<file path="src/rtl/ps2_key_decoder_if.sv">
`default_nettype none
// ============================================================================
//  Module      : ps2_key_decoder_if
//  Description : Bundle between a PS/2 byte receiver / character consumer and
//                the ps2_key_decoder.
//                  scan_code    [7:0] received PS/2 byte
//                  scan_valid         one-cycle strobe for scan_code
//                  ascii_ready        consumer pops FIFO head when valid
//                  ascii_out    [7:0] character at FIFO head (0x00 if empty)
//                  ascii_valid        FIFO non-empty
//                  overflow           sticky character-dropped flag
//                  shift_active       either Shift key held
//                  caps_active        Caps Lock toggle state
//                master = receiver/consumer side, slave = decoder side.
//  Revision    : 1.0 - initial release
// ============================================================================
interface ps2_key_decoder_if;
    logic [7:0] scan_code;
    logic       scan_valid;
    logic       ascii_ready;
    logic [7:0] ascii_out;
    logic       ascii_valid;
    logic       overflow;
    logic       shift_active;
    logic       caps_active;

    modport master (
        output scan_code, scan_valid, ascii_ready,
        input  ascii_out, ascii_valid, overflow, shift_active, caps_active
    );

    modport slave (
        input  scan_code, scan_valid, ascii_ready,
        output ascii_out, ascii_valid, overflow, shift_active, caps_active
    );
endinterface
`default_nettype wire

</file>
<file path="src/rtl/ps2_key_decoder.sv">
`default_nettype none
// ============================================================================
//  Module      : ps2_key_decoder
//  Description : Stateful PS/2 set-2 scan-code to ASCII decoder with
//                make/break/extended prefix tracking, Shift and Caps Lock
//                state, and a FIFO_DEPTH-entry character FIFO.
//  Ports       : clk  - system clock, rising edge
//                rst  - synchronous active-high reset, clears all state
//                kbd  - ps2_key_decoder_if.slave (scan input, ASCII output,
//                       status flags)
//  Parameters  : FIFO_DEPTH - character FIFO entries, power of two, >= 2
//  Options     : PS2_REPEAT_FILTER_EN - when defined, a repeated make of the
//                same character-producing code is suppressed until its break
//                or a different make arrives.
//  Revision    : 1.0 - initial release
// ============================================================================
module ps2_key_decoder #(
    parameter int FIFO_DEPTH = 8
) (
    input  wire logic        clk,
    input  wire logic        rst,
    ps2_key_decoder_if.slave kbd
);
    localparam int                 c_PTR_W = $clog2(FIFO_DEPTH);
    localparam logic [c_PTR_W:0]   c_FULL  = FIFO_DEPTH[c_PTR_W:0];

    typedef enum logic [1:0] {
        S_IDLE    = 2'd0,
        S_EXT     = 2'd1,
        S_BRK     = 2'd2,
        S_EXT_BRK = 2'd3
    } state_t;

    state_t               r_state;
    logic                 r_shift_l;
    logic                 r_shift_r;
    logic                 r_caps;
    logic                 r_overflow;
    logic [7:0]           r_mem [FIFO_DEPTH];
    logic [c_PTR_W-1:0]   r_wr_ptr;
    logic [c_PTR_W-1:0]   r_rd_ptr;
    logic [c_PTR_W:0]     r_count;

    logic [7:0]           w_letter;   // uppercase letter, 0 if not a letter
    logic [7:0]           w_char;
    logic                 w_mapped;
    logic                 w_is_make;
    logic                 w_repeat;
    logic                 w_push_req;
    logic                 w_push_ok;
    logic                 w_pop;
    logic                 w_valid;

    // ------------------------------------------------------------------
    // Scan-code lookup; case selection uses the registered modifier state
    // ------------------------------------------------------------------
    always_comb begin
        w_letter = 8'h00;
        case (kbd.scan_code)
            8'h1C: w_letter = 8'h41; 8'h32: w_letter = 8'h42; 8'h21: w_letter = 8'h43;
            8'h23: w_letter = 8'h44; 8'h24: w_letter = 8'h45; 8'h2B: w_letter = 8'h46;
            8'h34: w_letter = 8'h47; 8'h33: w_letter = 8'h48; 8'h43: w_letter = 8'h49;
            8'h3B: w_letter = 8'h4A; 8'h42: w_letter = 8'h4B; 8'h4B: w_letter = 8'h4C;
            8'h3A: w_letter = 8'h4D; 8'h31: w_letter = 8'h4E; 8'h44: w_letter = 8'h4F;
            8'h4D: w_letter = 8'h50; 8'h15: w_letter = 8'h51; 8'h2D: w_letter = 8'h52;
            8'h1B: w_letter = 8'h53; 8'h2C: w_letter = 8'h54; 8'h3C: w_letter = 8'h55;
            8'h2A: w_letter = 8'h56; 8'h1D: w_letter = 8'h57; 8'h22: w_letter = 8'h58;
            8'h35: w_letter = 8'h59; 8'h1A: w_letter = 8'h5A;
            default: w_letter = 8'h00;
        endcase
    end

    always_comb begin
        logic w_shift;
        w_shift  = r_shift_l | r_shift_r;
        w_char   = 8'h00;
        w_mapped = 1'b1;
        if (w_letter != 8'h00) begin
            // Lowercase is uppercase with bit 5 set
            w_char = (w_shift ^ r_caps) ? w_letter : (w_letter | 8'h20);
        end else begin
            case (kbd.scan_code)
                8'h45: w_char = w_shift ? 8'h29 : 8'h30;
                8'h16: w_char = w_shift ? 8'h21 : 8'h31;
                8'h1E: w_char = w_shift ? 8'h40 : 8'h32;
                8'h26: w_char = w_shift ? 8'h23 : 8'h33;
                8'h25: w_char = w_shift ? 8'h24 : 8'h34;
                8'h2E: w_char = w_shift ? 8'h25 : 8'h35;
                8'h36: w_char = w_shift ? 8'h5E : 8'h36;
                8'h3D: w_char = w_shift ? 8'h26 : 8'h37;
                8'h3E: w_char = w_shift ? 8'h2A : 8'h38;
                8'h46: w_char = w_shift ? 8'h28 : 8'h39;
                8'h29: w_char = 8'h20;
                8'h5A: w_char = 8'h0A;
                8'h66: w_char = 8'h08;
                default: w_mapped = 1'b0;
            endcase
        end
    end

    assign w_is_make  = kbd.scan_valid && (r_state == S_IDLE) &&
                        (kbd.scan_code != 8'hE0) && (kbd.scan_code != 8'hF0);
    assign w_valid    = (r_count != '0);
    assign w_pop      = w_valid && kbd.ascii_ready;
    assign w_push_req = w_is_make && w_mapped && !w_repeat;
    // A pop in the same cycle frees the slot, so a full FIFO still accepts
    assign w_push_ok  = w_push_req && ((r_count != c_FULL) || w_pop);

`ifdef PS2_REPEAT_FILTER_EN
    logic [7:0] r_last_make;

    assign w_repeat = (kbd.scan_code == r_last_make);

    always_ff @(posedge clk) begin
        if (rst) begin
            r_last_make <= 8'h00;
        end else if (w_is_make) begin
            // Any non-character make also ends the repeat window
            r_last_make <= w_mapped ? kbd.scan_code : 8'h00;
        end else if (kbd.scan_valid && (r_state == S_BRK) &&
                     (kbd.scan_code == r_last_make)) begin
            r_last_make <= 8'h00;
        end
    end
`else
    assign w_repeat = 1'b0;
`endif

    // ------------------------------------------------------------------
    // Prefix FSM, modifier state and FIFO bookkeeping
    // ------------------------------------------------------------------
    always_ff @(posedge clk) begin
        if (rst) begin
            r_state    <= S_IDLE;
            r_shift_l  <= 1'b0;
            r_shift_r  <= 1'b0;
            r_caps     <= 1'b0;
            r_overflow <= 1'b0;
            r_wr_ptr   <= '0;
            r_rd_ptr   <= '0;
            r_count    <= '0;
        end else begin
            if (kbd.scan_valid) begin
                case (r_state)
                    S_IDLE: begin
                        if (kbd.scan_code == 8'hE0)      r_state <= S_EXT;
                        else if (kbd.scan_code == 8'hF0) r_state <= S_BRK;
                        else if (kbd.scan_code == 8'h12) r_shift_l <= 1'b1;
                        else if (kbd.scan_code == 8'h59) r_shift_r <= 1'b1;
                        else if (kbd.scan_code == 8'h58) r_caps <= ~r_caps;
                    end
                    S_EXT: begin
                        r_state <= (kbd.scan_code == 8'hF0) ? S_EXT_BRK : S_IDLE;
                    end
                    S_BRK: begin
                        if (kbd.scan_code == 8'h12) r_shift_l <= 1'b0;
                        if (kbd.scan_code == 8'h59) r_shift_r <= 1'b0;
                        r_state <= S_IDLE;
                    end
                    default: r_state <= S_IDLE;
                endcase
            end

            if (w_push_req && !w_push_ok) r_overflow <= 1'b1;
            if (w_push_ok) r_wr_ptr <= r_wr_ptr + 1'b1;
            if (w_pop)     r_rd_ptr <= r_rd_ptr + 1'b1;
            case ({w_push_ok, w_pop})
                2'b10:   r_count <= r_count + 1'b1;
                2'b01:   r_count <= r_count - 1'b1;
                default: r_count <= r_count;
            endcase
        end
    end

    always_ff @(posedge clk) begin
        if (w_push_ok) r_mem[r_wr_ptr] <= w_char;
    end

    assign kbd.ascii_out    = w_valid ? r_mem[r_rd_ptr] : 8'h00;
    assign kbd.ascii_valid  = w_valid;
    assign kbd.overflow     = r_overflow;
    assign kbd.shift_active = r_shift_l | r_shift_r;
    assign kbd.caps_active  = r_caps;

endmodule
`default_nettype wire

</file>
<file path="src/flat_wrapper.sv">
// flat-port wrapper written by rule: the top's interface ports become plain ports
module ps2_key_decoder_flat 
#(
    parameter int FIFO_DEPTH = 8
)
  (clk, rst, kbd_scan_code, kbd_scan_valid, kbd_ascii_ready, kbd_ascii_out, kbd_ascii_valid, kbd_overflow, kbd_shift_active, kbd_caps_active);
  ps2_key_decoder_if kbd_i ();
  input  wire logic clk;
  input  wire logic rst;
  input wire logic [$bits(kbd_i.scan_code)-1:0] kbd_scan_code;
  input wire logic [$bits(kbd_i.scan_valid)-1:0] kbd_scan_valid;
  input wire logic [$bits(kbd_i.ascii_ready)-1:0] kbd_ascii_ready;
  output wire logic [$bits(kbd_i.ascii_out)-1:0] kbd_ascii_out;
  output wire logic [$bits(kbd_i.ascii_valid)-1:0] kbd_ascii_valid;
  output wire logic [$bits(kbd_i.overflow)-1:0] kbd_overflow;
  output wire logic [$bits(kbd_i.shift_active)-1:0] kbd_shift_active;
  output wire logic [$bits(kbd_i.caps_active)-1:0] kbd_caps_active;
  assign kbd_i.scan_code = kbd_scan_code;
  assign kbd_i.scan_valid = kbd_scan_valid;
  assign kbd_i.ascii_ready = kbd_ascii_ready;
  assign kbd_ascii_out = kbd_i.ascii_out;
  assign kbd_ascii_valid = kbd_i.ascii_valid;
  assign kbd_overflow = kbd_i.overflow;
  assign kbd_shift_active = kbd_i.shift_active;
  assign kbd_caps_active = kbd_i.caps_active;
  ps2_key_decoder #(.FIFO_DEPTH(FIFO_DEPTH)) u_core (.clk(clk), .rst(rst), .kbd(kbd_i));
endmodule
</file>
<file path="config.mk">
export PLATFORM = asap7
export DESIGN_NAME = ps2_key_decoder_flat
export DESIGN_NICKNAME = d
export VERILOG_FILES = /design/src/rtl/ps2_key_decoder_if.sv /design/src/rtl/ps2_key_decoder.sv /design/src/flat_wrapper.sv
export SDC_FILE = /design/constraint.sdc
export NUM_CORES = 1
export LEC_CHECK = 0
export ABC_AREA = 1
export ABC_CLOCK_PERIOD_IN_PS = 470
export BUFFER_PORTS_ARGS = -buffer_cell BUFx2_ASAP7_75t_R
export CAP_MARGIN = 5
export CORE_MARGIN = 1
export CORE_UTILIZATION = 62
export CORNER = TC
export DETAILED_ROUTE_END_ITERATION = 16
export HOLD_SLACK_MARGIN = 5.0
export PLACE_DENSITY = 0.79
export SLEW_MARGIN = 20
export SYNTH_ARGS = -nofsm -noshare
export SYNTH_HDL_FRONTEND = slang
export SYNTH_SLANG_ARGS = --single-unit
</file>
<file path="constraint.sdc">
# times in ps, capacitances in fF
create_clock -name clk -period 470 [get_ports clk]
set_clock_uncertainty 5 [all_clocks]
set_input_delay 94 -clock clk [delete_from_list [all_inputs] [get_ports clk]]
set_output_delay 94 -clock clk [all_outputs]
set_load 0.5 [all_outputs]
</file>
-- After elaboration in Yosys (flattened, before gate mapping)
Memory sizes are Yosys's and may differ from the RTL's. A register that Yosys moved wholly into a read port is not among the register bits.
Cells that the tools add are included.
- register bits: 16
- RAM bits: 64
- ROM bits: 768
- bits of input ports: 12
- logic and storage cells: 110
- memories kept: 2
- $add $sub $neg: 4
- equal/unequal tests: 33
- mux-type cells: 37
- bitwise operators: 7
- reduce and logical (&&, ||, !) cells: 19
- memories (memory ; depth ; bits a word ; rd ports ; clocked after memory_dff ; write ports ; RTL line ; text):
    (name not given) ; 128 ; 6 ; 1 ; 0 ; 0 ; ps2_key_decoder.sv:59 ; case (kbd.scan_code)
    u_core.r_mem ; 8 ; 8 ; 1 ; 1 ; 1 ; ps2_key_decoder.sv:39 ; logic [7:0] r_mem [FIFO_DEPTH];
- operators by type and width (kind ; count):
    case mux 8 bit (13 select lines) ; 1
    equality test 8 x 6 -> 1 bit (second input constant) ; 7
    equality test 8 x 7 -> 1 bit (second input constant) ; 6
    two-way mux 5 bit ; 8
    equality test 8 x 5 -> 1 bit (second input constant) ; 3
    two-way mux 8 bit ; 3
    equality test 8 bit (second input constant) ; 2
    != test 8 bit (second input constant) ; 2
    two-way mux 7 bit ; 2
    AND reduction 7 bit ; 2
    two-way mux 1 bit ; 13
    OR reduction 13 bit ; 1
    != test 2 bit (second input constant) ; 5
    case mux 4 bit (2 select lines) ; 1
    nonzero test 8 bit ; 1
    logical AND 1 bit ; 7
    adder 3 x 1 -> 3 bit (second input constant) ; 2
    two-way mux 2 bit ; 3
    two-way mux 3 bit ; 2
    two-way mux 6 bit ; 1
    AND reduction 6 bit ; 1
    NOT 1 bit ; 5
    adder 4 x 1 -> 4 bit (second input constant) ; 1
    equality test 2 x 1 -> 1 bit (second input constant) ; 2
    other kinds (15) ; 19

-- Logic depth before layout (Yosys ltp)
- depth after elaboration: 8
- gate-level depth with buffers: 18
- depth with buffers taken out: 17

-- Worst setup path before layout
OpenSTA, ideal clock, no wires.
- path type: input -> register
- start: in kbd_scan_code[5]
- end: reg u_core.r_count[2]
- library setup time: 20.5 ps
- arrival: 420.9 ps
- path slack: 23.6 ps
- cell stages on the path: 18
- path buffers: 1
- cell sequence: BUFx6f -> INVx4 -> NAND2x1 -> NOR2x1 -> NAND2x1 -> INVx2 -> NOR3x1 -> NAND3x1 -> OAI21x1 -> NAND2x1 -> INVx1 -> FAx1 -> INVx1 -> OAI21x1 -> NAND2x1 -> NAND2x1 -> AND2x2 -> NOR2x1
- cells in the longest elaborated chain, start to end: 8
- elaborated cells between the ends (all ways): 29
- RTL lines (element ; RTL line ; text):
    start, declared ; flat_wrapper.sv:10 ; input wire logic [$bits(kbd_i.scan_code)-1:0] kbd_scan_code;
    memory (128 x 6 bit), or another cell as far along ; n/a ;
    two-way mux 8 bit or OR reduction 13 bit (tied branches) ; n/a ;
    nonzero test 8 bit or two-way mux 1 bit (tied branches) ; ps2_key_decoder.sv:78, ps2_key_decoder.sv:82 ;
    two-way mux 1 bit ; ps2_key_decoder.sv:78 ; if (w_letter != 8'h00) begin
    logical AND 1 bit (*) ; ps2_key_decoder.sv:105 ; assign w_push_req = w_is_make && w_mapped && !w_repeat;
    logical AND 1 bit (*) ; ps2_key_decoder.sv:107 ; assign w_push_ok = w_push_req && ((r_count != c_FULL) || w_pop);
    equality test 2 x 1 -> 1 bit or equality test 2 bit (tied branches) ; ps2_key_decoder.sv:167 ; case ({w_push_ok, w_pop})
    case mux 4 bit (2 select lines) or nonzero test 2 bit (tied branches) ; n/a ;
    end signal, assigned ; ps2_key_decoder.sv:168 ; 2'b10: r_count <= r_count + 1'b1;
    end signal, assigned ; ps2_key_decoder.sv:169 ; 2'b01: r_count <= r_count - 1'b1;
    end signal, assigned ; ps2_key_decoder.sv:170 ; default: r_count <= r_count;
    end, declared ; ps2_key_decoder.sv:42 ; logic [c_PTR_W:0] r_count;
Mark *: on every way between the ends. The rest lies on a longest branch, timed or not.
A chain may end at the register's enable or synchronous reset.

==> results.txt <==
----------------------------------------------------
[Logic synthesis]
  Simple-gate area share of the yosys netlist ... between 20% and 30%
  Commonest register cell after synthesis ... DFFHQNx1_ASAP7_75t_R
  Cell count after synthesis ... just over 600
  Yosys synthesis warning count ... 1
  Post-synthesis cell type with the largest combined area ... DFFHQNx1_ASAP7_75t_R
  Cell area after technology mapping ... ~73 um2
  Syn Area/Cell ... 0.118 um2
  Largest family of logic cells by synthesized area ... compound AO/OA/AOI/OAI gates
  Largest cells by area after synthesis ... DFFHQNx1_ASAP7_75t_R, AO21x1_ASAP7_75t_R, NOR2x1_ASAP7_75t_R
  Proportion of synthesized chip area in sequential cells ... 29.8%
  Most frequent cell after synthesis ... AO21x1_ASAP7_75t_R
  List of most frequent post-synthesis cells ... AO21x1_ASAP7_75t_R, NOR2x1_ASAP7_75t_R, DFFHQNx1_ASAP7_75t_R, OAI21x1_ASAP7_75t_R, NAND2x1_ASAP7_75t_R
  Area fraction of the dominant cell type after synthesis ... 29.8%
  Post-synthesis compound-gate area fraction ... between 30% and 40%
  Count of state elements after synthesis ... between 70 and 80
  Count of distinct cell types in the synthesized netlist ... 37
  Asr flop ratio synth ... 0%
  Net count after synthesis ... about 640
  Arithmetic-cell share of the synthesized area counting full adders, half adders and majority gates ... less than 1%
  XOR/XNOR share of the synthesized area ... 0.218%

[Timing]
  Minimum hold slack ... 46.8 ps
  Fin crit share ... roughly nine tenths
  Tightest slew margin relative to the limit ... roughly half
  Upper clock frequency limit ... approximately 2300 MHz
  Final Hold Violating Endpoints ... 0
  Max-slew violation count ... 0
  Final setup violation count ... 0
  Total Neg Setup Slack ... 0 ps
  RSZ-0062 raised after global routing ... false
  Final period demand of the worst path ... around 430 ps
  Worst-Margin Slew ... around 160 ps

[Critical path]
  Slowest-stage cell, CP ... INVx1_ASAP7_75t_R
  Series of cell instances along the critical path ... INVx1 -> BUFx3 -> AO21x1 -> AND3x1 -> NOR2x1 -> BUFx2
  Class of the most critical setup path ... register to primary output
  CP peak stage delay ... between 70 and 80 ps
  Critical path endpoint category ... primary output
  Signal arrival time at the worst endpoint ... between 300 and 400 ps
  Critical path buffers and inverters ... 3
  Category of cells accounting for the largest share of critical-path delay ... buffers and inverters
  Worst R2R Start ... u_core.r_count[2]$_SDFFE_PP0P_
  Critical Path RT ... 371 ps
  Critical Path Source Type ... register
  CP max FO ... 23

[Pwr]
  Net Sw Frac ... 34.5%
  Design internal power ... about 370 uW
  Comb pwr share ... a little under two fifths
  Seq pwr share ... a little over two fifths
  Switching pwr ... around 190 uW
  PwrDens ... 7200 nW/um2
  Worst ir drop on vdd ... roughly 0.0034 V
  Portion of total power attributed to the clock network ... 21.1%
  Leakage ... slightly above 0.07 uW

[Clock network]
  Number of hold buffers added after CTS ... 0
  Worst-skew pair later-pin latency ... ~63 ps
  Master cell of the clock root buffer ... BUFx4_ASAP7_75t_R
  Clock Pin Slew Worst Setup and Hold Paths ... 24 ps
  Clk sinks ... 75
  Number of buffers added for setup after CTS ... 0
  CTS tree ... done
  H-tree depth ... 3
  Clock tree buffer depth ... 2
  Number of buffers created by CTS ... 9
  Quantity of gates resized following cts ... 0

[Final layout]
  Proportion of layout cells with a drive suffix above 1 ... 19.4%
  Syn-to-layout area delta ... 6.43%
  Count of nets after finishing ... around 660
  Antenna Diode Count ... 0
  Fin area ... between 70 and 80 um2

[Routing]
  Number of nets with antenna violations after routing ... 0
  Wire length on M4 ... around 120 um
  Via density per instance ... between 7 and 8
  Remaining DRCs ... 0
  Routed wl M3 ... approximately 800 um
  DRC marker count from the first detailed-route iteration ... approximately 130
  Vias ... 5,480
  Routed length on M2 ... between 500 and 600 um
  Avg WL per Cell ... between 1.5 and 2 um
  Total wire length ... 1470 um
  First-pass iteration count of the detailed router ... 4

[GRT]
  Largest net degree at the start of global routing ... 29
  Overall overflow remaining after global route ... 0
  Tot GR Track Use ... roughly 11%
  Vias in the first global route ... 5,142
  Global-route wire length before repair ... ~2400 um

[Min path]
  Launch point of the worst hold path ... u_core.r_mem[2][6]$_DFFE_PP_
  Classification of the worst-slack hold path ... register to register

[Floorplan]
  Core Footprint ... 117 um2
  Overall die area ... between 150 and 200 um2
  Initial Utilization ... a little over three fifths
  Vertical die dimension ... 12.9 um
  Total number of placement rows ... 40
  Count of boundary I/O pins ... 24
  Die W ... 12.9 um

[Job]
  Number of max-cap violations ... 0

[Place]
  DP Area ... around 77 um2
  Routability cong. ... between 0.5 and 0.6
  Quantity of I/O buffers inserted on ports ... 22
  Detailed placement HPWL ... roughly 1200 um

[Status]
  Outcome ... completed

----------------------------------------------------
==> cells in the final DEF, fill, tap and decap left out, drive strengths merged <==
cell type  instances
FA                 1
DFFHQN            75
OR3               11
BUF               58
OA21              12
OA22               1
NOR2              93
AND5               3
OR4                3
NAND2             67
INV               62
OA211              4
NOR3               4
AO22               1
NAND3              5
AOI21             16
AO32               7
OAI21             56
AND4               4
AOI211             2
AO21             131
TIELO              1
AOI22              1
AND2              10
OAI22              1
AND3              23
AO221              2
XOR2               1
==> through the flow <==
step	power, uW	setup slack, ps	utilization (%)	std cells
detailed placement	452	3.62	65.3	719
finish	563	40.9	66.7	735
floorplan	419	23.6	-	623
global route	580	26.3	66.7	735
global placement	448	12.3	65.3	719
CTS	563	39.4	66.7	735
==> flip-flops by register name (all words and copies together), names as in the netlist, named ones only <==
signal,count
u_core.kbd.overflow,1
u_core.kbd.caps_active,1
u_core.r_rd_ptr,3
u_core.r_shift_l,1
u_core.r_count,4
u_core.r_state,2
u_core.r_shift_r,1
u_core.r_wr_ptr,3
u_core.r_mem,56
==> kinds of logic (layout without fill, tap and decap cells) <==
logic type               after synthesis  count (layout)
buffers and inverters                 88             120
AO/OA/AOI/OAI                        234             234
flip-flops                            75              75
other                                  1               1
AND/OR/NAND/NOR                      223             223
XOR/XNOR                               1               1
adder cells (fa/ha/maj)                1               1
==> worst register-to-register path, stage by stage, from the launching register on <==
cell and delay [ps]:
DFFHQNx1_ASAP7_75t_R 67, AND3x1_ASAP7_75t_R 61, NAND2x1_ASAP7_75t_R 26, AND2x2_ASAP7_75t_R 34, NAND2x1_ASAP7_75t_R 21, INVx1_ASAP7_75t_R 16
FAx1_ASAP7_75t_R 34, INVx1_ASAP7_75t_R 19, OAI21x1_ASAP7_75t_R 11, NAND2x1_ASAP7_75t_R 12, NAND2x1_ASAP7_75t_R 17, AND2x2_ASAP7_75t_R 25
NOR2x1_ASAP7_75t_R 11
==> power by group through the flow <==
stage | logic [uW] | clock network [uW] | registers (uW)
after floorplan | 177 | 0 | 242
after global placement | 204 | 0 | 245
after detailed placement | 206 | 0 | 245
after CTS | 207 | 119 | 237
after global routing | 217 | 125 | 238
final | 207 | 119 | 237
==> worst paths after layout <==
check,endpoint,slack [ps],cells after the start
setup / recovery,kbd_ascii_out[5],41,6
hold / removal,u_core.r_mem[2][6]$_DFFE_PP_,47,1
setup reg to reg,u_core.r_count[2]$_SDFFE_PP0P_,108,12
hold reg to reg,u_core.r_mem[2][6]$_DFFE_PP_,47,1
==> cell type report <==
type | instances | area [um2]
Multi-Input combinational cell | 459 | 45.5
Fill cell | 679 | 39.0
Sequential cell | 75 | 21.9
Timing Repair Buffer | 43 | 3.62
Inverter | 61 | 3.19
Tap cell | 80 | 2.33
Clock buffer | 15 | 1.53
Clock inverter | 1 | 0.0729
Tie cell | 1 | 0.0437
==> routing by layer <==
| metal | share of wire [%] | GRT usage, % |
|---|---|---|
| M7 | 0 | 0 |
| M6 | 0 | 0 |
| M3 | 54 | 24.8 |
| M5 | 1.9 | 2.62 |
| M4 | 8.4 | 2.47 |
| M2 | 36 | 24.5 |
(Power assumes the default switching activity.)
